==> src/rtl/johnson_phase_monitor.sv <==
// Monitors a 4-bit twisted-ring counter: decodes its phase, flags illegal codes and
// out-of-order steps, and declares lock after LOCK_N consecutive legal successors.
module johnson_phase_monitor #(
  parameter int unsigned LOCK_N = 3
) (
  input  logic       clk,
  input  logic       clear,
  input  logic [3:0] cnt_in,
  input  logic       cnt_valid,
  output logic [2:0] phase,
  output logic [7:0] phase_oh,
  output logic       locked,
  output logic       err_code,
  output logic       err_seq,
  output logic [7:0] err_count,
  output logic       cycle_pulse,
  output logic [7:0] cycle_count
);

  typedef enum logic [1:0] {StUnlocked, StLocked, StFault} state_e;

  localparam logic [2:0] LockTarget = 3'(LOCK_N);

  state_e     state_q, state_d;
  logic [2:0] good_q, good_d;
  logic       prev_valid_q, prev_valid_d;
  logic [2:0] phase_q, phase_d;
  logic [7:0] phase_oh_q, phase_oh_d;
  logic       err_code_q, err_code_d;
  logic       err_seq_q, err_seq_d;
  logic [7:0] err_count_q, err_count_d;
  logic       cycle_pulse_q, cycle_pulse_d;
  logic [7:0] cycle_count_q, cycle_count_d;

  logic       code_legal;
  logic [2:0] code_idx;
  logic [2:0] good_inc;

  always_comb begin
    code_legal = 1'b1;
    code_idx   = 3'd0;
    case (cnt_in)
      4'b0000: code_idx = 3'd0;
      4'b1000: code_idx = 3'd1;
      4'b1100: code_idx = 3'd2;
      4'b1110: code_idx = 3'd3;
      4'b1111: code_idx = 3'd4;
      4'b0111: code_idx = 3'd5;
      4'b0011: code_idx = 3'd6;
      4'b0001: code_idx = 3'd7;
      default: code_legal = 1'b0;
    endcase
  end

  assign good_inc = good_q + 3'd1;

  always_comb begin
    state_d       = state_q;
    good_d        = good_q;
    prev_valid_d  = prev_valid_q;
    phase_d       = phase_q;
    phase_oh_d    = phase_oh_q;
    err_code_d    = 1'b0;
    err_seq_d     = 1'b0;
    err_count_d   = err_count_q;
    cycle_pulse_d = 1'b0;
    cycle_count_d = cycle_count_q;

    if (cnt_valid) begin
      if (!code_legal) begin
        err_code_d   = 1'b1;
        prev_valid_d = 1'b0;
        good_d       = 3'd0;
        if (state_q == StLocked) state_d = StFault;
      end else begin
        phase_d      = code_idx;
        phase_oh_d   = 8'd1 << code_idx;
        prev_valid_d = 1'b1;
        if (!prev_valid_q || state_q == StFault) begin
          // Seeding sample: no sequence check, just re-arm from a clean good count.
          good_d = 3'd0;
          if (state_q == StFault) state_d = StUnlocked;
        end else if (code_idx == phase_q + 3'd1) begin
          if (state_q == StLocked && phase_q == 3'd7) begin
            cycle_pulse_d = 1'b1;
            cycle_count_d = cycle_count_q + 8'd1;
          end
          if (state_q == StUnlocked) begin
            if (good_inc >= LockTarget) begin
              state_d = StLocked;
              good_d  = 3'd0;
            end else begin
              good_d = good_inc;
            end
          end
        end else begin
          err_seq_d = 1'b1;
          good_d    = 3'd0;
          if (state_q == StLocked) state_d = StFault;
        end
      end
      if ((err_code_d || err_seq_d) && err_count_q != 8'hff) err_count_d = err_count_q + 8'd1;
    end
  end

  always_ff @(posedge clk or negedge clear) begin
    if (!clear) begin
      state_q       <= StUnlocked;
      good_q        <= 3'd0;
      prev_valid_q  <= 1'b0;
      phase_q       <= 3'd0;
      phase_oh_q    <= 8'h00;
      err_code_q    <= 1'b0;
      err_seq_q     <= 1'b0;
      err_count_q   <= 8'd0;
      cycle_pulse_q <= 1'b0;
      cycle_count_q <= 8'd0;
    end else begin
      state_q       <= state_d;
      good_q        <= good_d;
      prev_valid_q  <= prev_valid_d;
      phase_q       <= phase_d;
      phase_oh_q    <= phase_oh_d;
      err_code_q    <= err_code_d;
      err_seq_q     <= err_seq_d;
      err_count_q   <= err_count_d;
      cycle_pulse_q <= cycle_pulse_d;
      cycle_count_q <= cycle_count_d;
    end
  end

  assign phase       = phase_q;
  assign phase_oh    = phase_oh_q;
  assign locked      = (state_q == StLocked);
  assign err_code    = err_code_q;
  assign err_seq     = err_seq_q;
  assign err_count   = err_count_q;
  assign cycle_pulse = cycle_pulse_q;
  assign cycle_count = cycle_count_q;

endmodule
==> config.mk <==
export PLATFORM = asap7
export DESIGN_NAME = johnson_phase_monitor
export DESIGN_NICKNAME = d
export VERILOG_FILES = /design/src/rtl/johnson_phase_monitor.sv
export SDC_FILE = /design/constraint.sdc
export NUM_CORES = 1
export LEC_CHECK = 0
export BUFFER_PORTS_ARGS = -buffer_cell BUFx3_ASAP7_75t_R
export CAP_MARGIN = 25
export CORE_ASPECT_RATIO = 1.2
export CORE_MARGIN = 2
export CORE_UTILIZATION = 50
export CORNER = BC
export CTS_BUF_LIST = BUFx8_ASAP7_75t_R BUFx16f_ASAP7_75t_R
export DETAILED_ROUTE_END_ITERATION = 8
export PLACE_DENSITY = 0.75
export REMOVE_ABC_BUFFERS = 1
export SYNTH_ARGS = -nofsm -noshare
export SYNTH_HDL_FRONTEND = slang
export SYNTH_SLANG_ARGS = --single-unit
export TNS_END_PERCENT = 20
==> constraint.sdc <==
# times in ps, capacitances in fF
create_clock -name clk -period 700 [get_ports clk]
set_input_delay 140 -clock clk [delete_from_list [all_inputs] [get_ports clk]]
set_output_delay 140 -clock clk [all_outputs]
set_load 5 [all_outputs]
==> flow_summary.toml, run 1 <==
[timing]
fin_crit_sh = 0.509
hold_slack_ps = 38.2
worst_pin_slew_ps = 86.5
setup_violations = 0
clock_skew_ps = 1.25
timing.fmax_ghz = 2.81
hold_viol = 0
fin_tns_setup_ps = 0
slew_headroom = 0.730
rsz0062_at_grt = "no"
min_period_ps = 356
slew_violations = 0

[clocking]
insertion_delay_ps = 35
cts_setup_buffers = 0
clkTransAtPathRegs_ps = 11
cts_root_buffer = "BUFx8"
cts_buffer_depth = 2
cts_resized = 0
cts_inserted_buffers = 5
h-tree-depth = 2
tritoncts = "done"
clock_sinks = 35
ctsHoldBuffers = 0

[floorplan]
ios = 38
die_x_um = 11.3
dieArea_sq_um = 144
rows = 31
start_util = 0.527
die_y_um = 12.7
core_sq_um = 60.6

[synthesis]
post_synth.cell_area_avg_sq_um = 0.138
syn_inst = 231
synthDistinctLibCells = 35
ys_seq_elements = 35
yosys_warnings = 1
syn_area_sq_um = 31.9
yosysSeqAreaShare = 0.416

[setup_path]
crit_family = "simple AND/OR/NAND/NOR gates"
end_kind = "flip-flop"
worstReg2RegEnd = "cycle_count[7]$_DFFE_PN0P_"
path_depth = 8
cp_max_fo = 14
max_stage_delay_ps = 49
arrival_ps = 378
path_cells = "BUFx3, INVx1, AND3x4, OA21x2, OR4x1, OR3x1, OR4x1, XNOR2x2"
required_ps = 721
reg2reg_slack_ps = 418
startpoint_type = "input pin"
worstReg2RegStart = "phase[1]$_DFFE_PN0P_"
crit_type = "in -> reg"
cp_num_buf_inv = 2
crit_top_cell = "OR4x1"
cp_slowest_cell = "OR3x1"
reg2reg_depth = 7

[route]
first_pass_iters = 3
drtAntennaViolNets = 0
totalWireLength_um = 570
wl_per_cell_um = 1.57
drt-initial-drc-count = 54
num_vias = 2144
drc = 0
via_per_inst = 5.92

[hold_path]
hold_depth = 1
hp-start = "phase_oh[2]$_DFFE_PN0P_"
min_path_type = "reg -> reg"
min_to = "phase_oh[2]$_DFFE_PN0P_"

[final_layout]
final_area_sq_um = 38.3
drive_gt1_frac = 0.287
area_delta_synth_final_pct = 20.1
n_antenna_cell = 0
postLayoutCoreUtil = 0.633
fin_nets = 306

[power_and_ir_drop]
p_leak_nw = 19.9
power_density_mw_per_mm2 = 7090
vdd_drop_max_v = 0.00124
totalPowerFinal_mw = 0.272

[grt]
grt_max_degree = 36
grt_pass1_vias = 2025
overflow = 0
grt_pass1_wl_um = 939
grt.total_usage = 0.0497

[placed_design]
routabilityCongestion = 0.530
dpl-instance-area_sq_um = 37.3
hpwl_um = 458
io_buffers = 37

[job]
max_cap_viol_count = 0

[run_status]
status = "completed"
-- Yosys cell counts --
master        n  area share
BUFx6f        5       0.023
AO21x1       10       0.027
NOR3x1        4       0.020
BUFx2         4      0.0091
AO22x1        2      0.0082
NOR2x1       10       0.027
AND3x1        9       0.025
OA31x2        1      0.0069
DFFASRHQNx1  35        0.42
INVx1        41       0.056
NAND2x1      10       0.027
AND3x4        1      0.0064
OA211x2       4       0.015
AO32x1        4       0.015
OR3x1        17       0.047
XOR2x2        1      0.0050
AND2x2        9       0.025
AOI21x1       6       0.022
OAI21x1      11       0.040
OAI22x1       3       0.014
AND2x4        1      0.0046
OR2x2         4       0.011
XNOR2x2      10       0.050
INVx3         1      0.0023
BUFx4f        1      0.0037
AND4x1        3      0.0096
TIEHIx1       1      0.0014
NOR2x2        1      0.0046
OR5x1         2      0.0073
AO221x1       1      0.0046
INVx2         1      0.0018
OA21x2        9       0.029
XNOR2x1       3       0.016
AND5x1        1      0.0037
OR4x1         5       0.016
-- how the worst max path moves through the flow --
stage	from	to	slack, ps
CTS	cnt_in[2]	cycle_count[7]$_DFFE_PN0P_	346
finish	cnt_in[2]	cycle_count[7]$_DFFE_PN0P_	344
detailed placement	cnt_in[2]	cycle_count[7]$_DFFE_PN0P_	310
global route	cnt_in[3]	cycle_count[7]$_DFFE_PN0P_	338
floorplan	cnt_in[2]	cycle_count[7]$_DFFE_PN0P_	353
global placement	cnt_in[3]	cycle_count[7]$_DFFE_PN0P_	312
-- cell type report --
cell class / instances / area (sq um)
Tie cell: 35 / 1.53
Tap cell: 62 / 1.81
Clock inverter: 3 / 0.146
Sequential cell: 35 / 13.3
Fill cell: 349 / 22.2
Clock buffer: 5 / 0.875
Timing Repair Buffer: 37 / 3.24
Multi-Input combinational cell: 142 / 15.5
Inverter: 43 / 1.92
-- cell families (layout without fill, tap and decap cells) --
group,after synthesis,in the layout,synth area share
compound gates,51,51,0.181
xor+xnor,14,14,0.0718
buf+inv,53,88,0.0960
flops,35,35,0.416
other cells,1,35,0.00137
simple gates,77,77,0.234
-- where the power goes --
group	internal [mW]	leakage, nW	total [mW]	switching [mW]
logic	0.0517	15.2	0.118	0.0659
registers	0.0797	3.91	0.0952	0.0155
clock network	0.0334	0.826	0.0587	0.0253
total	0.165	19.9	0.272	0.107
-- routing by layer --
metal | share of wire | wire length [um] | GRT usage
M7 | 0 | 0 | 0
M4 | 0.077 | 44 | 0.0200
M6 | 0 | 0 | 0
M2 | 0.37 | 212 | 0.102
M3 | 0.53 | 300 | 0.106
M5 | 0.021 | 12 | 0.0127
-- metrics by stage --
| step | setup slack (ps) | std cells |
|---|---|---|
| after CTS | 346 | 362 |
| after global routing | 338 | 362 |
| after detailed placement | 310 | 354 |
| final | 344 | 362 |
| after global placement | 312 | 354 |
| after floorplan | 353 | 255 |
-- sequential cells by signal, indices dropped and copies added, names as in the netlist --
register,cells
cycle_count,8
prev_valid_q,1
cycle_pulse,1
phase_oh,8
err_code,1
err_count,8
phase,3
err_seq,1
state_q,2
good_q,2
-- cells in the final DEF, fill, tap and decap left out, types with 4 or more instances in the layout --
master / n
OA21x2: 9
NOR2x1: 10
AOI21x1: 6
AND2x2: 9
OR2x2: 4
XNOR2x2: 10
OR4x1: 5
AO32x1: 4
OR3x1: 17
TIEHIx1: 35
BUFx8: 5
NAND2x1: 10
AO21x1: 10
OAI21x1: 11
BUFx3: 37
DFFASRHQNx1: 35
OA211x2: 4
INVx1: 43
NOR3x1: 4
AND3x1: 9
No activity file was read; power rests on OpenSTA's default activity.
==> inputs of run 2 (changes only) <==
Settings changed: PLACE_DENSITY 0.75 to 0.78.
Clock period 700 ps to 325 ps, I/O delays scaled along.
==> run 2 against run 1 <==
Effect of this change:
- cell area rose by 0.46%
- register-to-register slack got worse by 350 ps
- die area is the same
- sequential power increased by 120%
- first-iteration DRC count up 67%
- sequential share of layout area shrank 0.16 points
- combinational power up 120%
- clock power grew 120%
- non-clock buffer count rose by 2
- clock skew increased by 0.21 ps
- utilization rose by 0.29 points
- power up 120%
- largest cell class unchanged
- highest routed layer unchanged
==> flow_summary.toml, run 2 (synthesis gave the netlist of run 1 again) <==
[run_status]
status = "completed"

[route]
via_per_inst = 6.17
drtAntennaViolNets = 0
first_pass_iters = 2
dr.max_layer_used = "M5"
wl_per_cell_um = 1.65
num_vias = 2245
drt-m2-wl_um = 209
dr_wl_m3_um = 316
totalWireLength_um = 602
drc = 0
drt-initial-drc-count = 90
m4WireLength_um = 54

[final_layout]
n_antenna_cell = 0
layout_common_cells = "INVx1, BUFx3, DFFASRHQNx1, TIEHIx1, OR3x1"
drive_gt1_frac = 0.291
fin_nets = 308
final_cells = 364
area_delta_synth_final_pct = 20.7
final_common_cell = "INVx1"
postLayoutCoreUtil = 0.636

[clocking]
clock_sinks = 35
cts_root_buffer = "BUFx8"
ctsHoldBuffers = 0
cts_buffer_depth = 2
h-tree-depth = 2
insertion_delay_ps = 35
clkTransAtPathRegs_ps = 11
cts_inserted_buffers = 5
cts_setup_buffers = 0
cts_resized = 0
tritoncts = "done"

[setup_path]
end_kind = "flip-flop"
cp_max_fo = 7
required_ps = 347
arrival_ps = 275
crit_type = "reg -> reg"
startpoint_type = "flip-flop"

[power_and_ir_drop]
vdd_drop_max_v = 0.00271
power_density_mw_per_mm2 = 15300
p_leak_nw = 20.2

[timing]
slew_violations = 0
min_period_ps = 253
rsz0062_at_grt = "no"
worst_pin_slew_ps = 76.7
timing.fmax_ghz = 3.96
fin_tns_setup_ps = 0
slew_headroom = 0.760
worst_slack_ps = 72.3
fin_crit_sh = 0.778
hold_viol = 0
clock_skew_ps = 1.46
setup_violations = 0

[placed_design]
pre_cts_ws_ps = 39.3
routabilityCongestion = 0.553
place_inst = 356
hpwl_um = 479
io_buffers = 37

[floorplan]
start_util = 0.527
rows = 31
dieArea_sq_um = 144
ios = 38
die_y_um = 12.7
die_x_um = 11.3
core_sq_um = 60.6

[hold_path]
min_path_type = "reg -> reg"

[job]
max_cap_viol_count = 0

[grt]
grt_pass1_vias = 2072
grt_pass1_wl_um = 982
grt.total_usage = 0.0520
grt_max_degree = 36
overflow = 0
==> run 2: area by class of cell <==
class                      count  area (sq um)
clock inverter                 3         0.146
timing repair buffer          39          3.41
sequential                    35          13.3
multi-input combinational    142          15.5
clock buffer                   5         0.875
tie                           35          1.53
tap                           62          1.81
fill                         359          22.1
inverter                      43          1.92
==> run 2: critical path, cell delays in order (launching register included) <==
cell and delay, ps:
DFFASRHQNx1 54, NOR2x1 18, XNOR2x2 29, XNOR2x1 14, OR4x1 28, OR3x1 38
OR4x1 35, XNOR2x2 22
==> run 2: path summary, 6_finish.rpt <==
| path | cells past startpoint | to | slack (ps) | start |
|---|---|---|---|---|
| max in group asynchronous | 1 | prev_valid_q$_DFFE_PN0P_ | 269 | clear |
| min in group asynchronous | 1 | err_count[1]$_DFFE_PN0P_ | 39 | clear |
| min reg2reg | 1 | phase_oh[0]$_DFFE_PN0P_ | 39 | phase_oh[0]$_DFFE_PN0P_ |
| min | 1 | phase_oh[0]$_DFFE_PN0P_ | 39 | phase_oh[0]$_DFFE_PN0P_ |
| max reg2reg | 7 | cycle_count[7]$_DFFE_PN0P_ | 72 | phase[1]$_DFFE_PN0P_ |
| max | 7 | cycle_count[7]$_DFFE_PN0P_ | 72 | phase[1]$_DFFE_PN0P_ |
==> run 2: power breakdown <==
group / internal, mW / switching [mW] / total (mW) / leakage [nW]
clock network: 0.0719 / 0.0549 / 0.127 / 0.826
registers: 0.172 / 0.0333 / 0.205 / 3.91
logic: 0.113 / 0.143 / 0.257 / 15.4
==> run 2: layer usage <==
metal  track usage  vias up
M7               0        -
M6               0        0
M5          0.0172        0
M4          0.0198       27
M3           0.109      128
M2           0.106     1225
M1               -      865
==> run 2: through the flow <==
| stage | area, sq um | total power, mW | hold WS (ps) |
|---|---|---|---|
| 2_1_floorplan | 32.3 | 0.396 | 36.8 |
| 6_report | 38.5 | 0.589 | 38.5 |
| 3_5_place_dp | 37.5 | 0.467 | 38.6 |
| 5_1_grt | 38.5 | 0.610 | 37.6 |
| 3_3_place_gp | 37.5 | 0.463 | 37.9 |
| 4_1_cts | 38.5 | 0.593 | 38.8 |
==> inputs of run 3 (changes only) <==
Clock period 325 ps to 230 ps, I/O delays scaled along.
==> run 3 against run 2 <==
Effect of this change:
- maximum frequency up 12%
- cell area grew 7.9%
- sequential power grew 37%
- utilization up 5.0 points
- via count grew 5.5%
- register-to-register slack got worse by 68 ps
- global-route usage increased by 0.16 points
- flip-flop and latch count unchanged
- sequential share of layout area down 2.5 points
- critical path type unchanged
- largest power group unchanged
==> flow_summary.toml, run 3 (synthesis gave the netlist of run 1 again) <==
[clocking]
clock_sinks = 35
h-tree-depth = 2
cts_inserted_buffers = 5
cts_buffer_depth = 2
cts_root_buffer = "BUFx8"
tritoncts = "done"
ctsHoldBuffers = 0
clkTransAtPathRegs_ps = 11
insertion_delay_ps = 37

[route]
dr_wl_m3_um = 320
drtAntennaViolNets = 0
totalWireLength_um = 613
via_per_inst = 5.95
m4WireLength_um = 51
first_pass_iters = 3
drt-initial-drc-count = 54
drt-m2-wl_um = 228
num_vias = 2369
wl_per_cell_um = 1.54
drc = 0

[timing]
clock_skew_ps = 2.57
worst_slack_ps = 4.58
slew_headroom = 0.754
worst_pin_slew_ps = 78.7
hold_viol = 0
rsz0062_at_grt = "yes"
fin_crit_sh = 0.980
timing.fmax_ghz = 4.44
slew_violations = 0
fin_tns_setup_ps = 0
min_period_ps = 225
setup_violations = 0

[setup_path]
worstReg2RegStart = "phase[1]$_DFFE_PN0P_"
cp_max_fo = 5
required_ps = 254
crit_start = "phase[1]$_DFFE_PN0P_"
end_kind = "flip-flop"
startpoint_type = "flip-flop"
arrival_ps = 249
crit_type = "reg -> reg"

[grt]
grt_max_degree = 36
grt_pass1_vias = 2169
grt.total_usage = 0.0536
grt_pass1_wl_mm = 1.02
grt_use_m3 = 0.113
globalRoutem4Util = 0.0206
use_m2 = 0.115
busiest_layer = "M2"
overflow = 0

[floorplan]
ios = 38
die_x_um = 11.3
rows = 31
dieArea_sq_um = 144
start_util = 0.527
die_y_um = 12.7
core_sq_um = 60.6

[power_and_ir_drop]
p_leak_nw = 22.8
power_density_mw_per_mm2 = 21200
vdd_drop_max_v = 0.00532
totalPowerFinal_mw = 0.881

[placed_design]
pre_cts_ws_ps = -11.7
routabilityCongestion = 0.532
io_buffers = 37
hpwl_um = 485

[final_layout]
layout_common_cells = "BUFx3, INVx1, DFFASRHQNx1, TIEHIx1, OR3x1"
nFillCells = 328
final_common_cell = "BUFx3"
n_antenna_cell = 0
fin_nets = 342
area_delta_synth_final_pct = 30.2
drive_gt1_frac = 0.366

[job]
max_cap_viol_count = 0

[hold_path]
min_path_type = "in -> async"

[run_status]
status = "completed"
## run 3: cell types whose count changed in the layout (fill, tap and decap cells not counted), sizes merged
cell | before | now
BUF | 44 | 78
## run 3: worst paths after layout
| path | end | slack [ps] | cells past startpoint |
|---|---|---|---|
| worst max-delay path | cycle_count[7]$_DFFE_PN0P_ | 5 | 7 |
| worst min-delay path | err_count[5]$_DFFE_PN0P_ | 18 | 1 |
| worst max register to register | cycle_count[7]$_DFFE_PN0P_ | 5 | 7 |
| worst min register to register | phase_oh[2]$_DFFE_PN0P_ | 39 | 1 |
| max in group asynchronous | cycle_count[2]$_DFFE_PN0P_ | 193 | 1 |
| min in group clk | phase_oh[2]$_DFFE_PN0P_ | 39 | 1 |
## run 3: cell type report
cell class	count	area [sq um]	area share
clock buffers	5	0.875	0.0211
multi-input cells	142	15.5	0.374
inverters	43	1.92	0.0463
well taps	62	1.81	0.0435
clock inverters	3	0.146	0.00351
repair buffers	73	6.44	0.155
tie cells	35	1.53	0.0369
flip-flops and latches	35	13.3	0.319
## run 3: through the flow
stage	cell area, sq um	util	instances	hold slack (ps)
after global placement	40.2	0.664	387	37.8
final	41.5	0.686	398	18.5
after CTS	41.3	0.682	395	20.1
after detailed placement	40.2	0.664	387	38.7
after global routing	41.5	0.686	398	19.3
after floorplan	32.3	-	255	29.1
## run 3: critical path, stage by stage (launching register included)
cell and delay, ps:
DFFASRHQNx1 45, NOR2x1 14, XNOR2x2 28, XNOR2x1 14
OR4x1 28, OR3x2 30, OR4x1 31, XNOR2x2 22
## run 3: power breakdown
| group | switching [mW] | internal [mW] |
|---|---|---|
| clock | 0.0791 | 0.102 |
| sequential | 0.0370 | 0.242 |
| combinational | 0.222 | 0.199 |
## run 3: repair_timing
item,in CTS,in global routing
gates resized for setup,1,0
endpoints found under the hold margin,0,0
setup buffers,0,3
pin swaps,1,4
setup endpoints to repair,2,9
## run 3: layer usage
| layer | share of wire | vias up |
|---|---|---|
| M2 | 0.37 | 1285 |
| M4 | 0.083 | 23 |
| M7 | 0 | - |
| M5 | 0.021 | 0 |
| M6 | 0 | 0 |
| M3 | 0.52 | 128 |
| M1 | - | 933 |
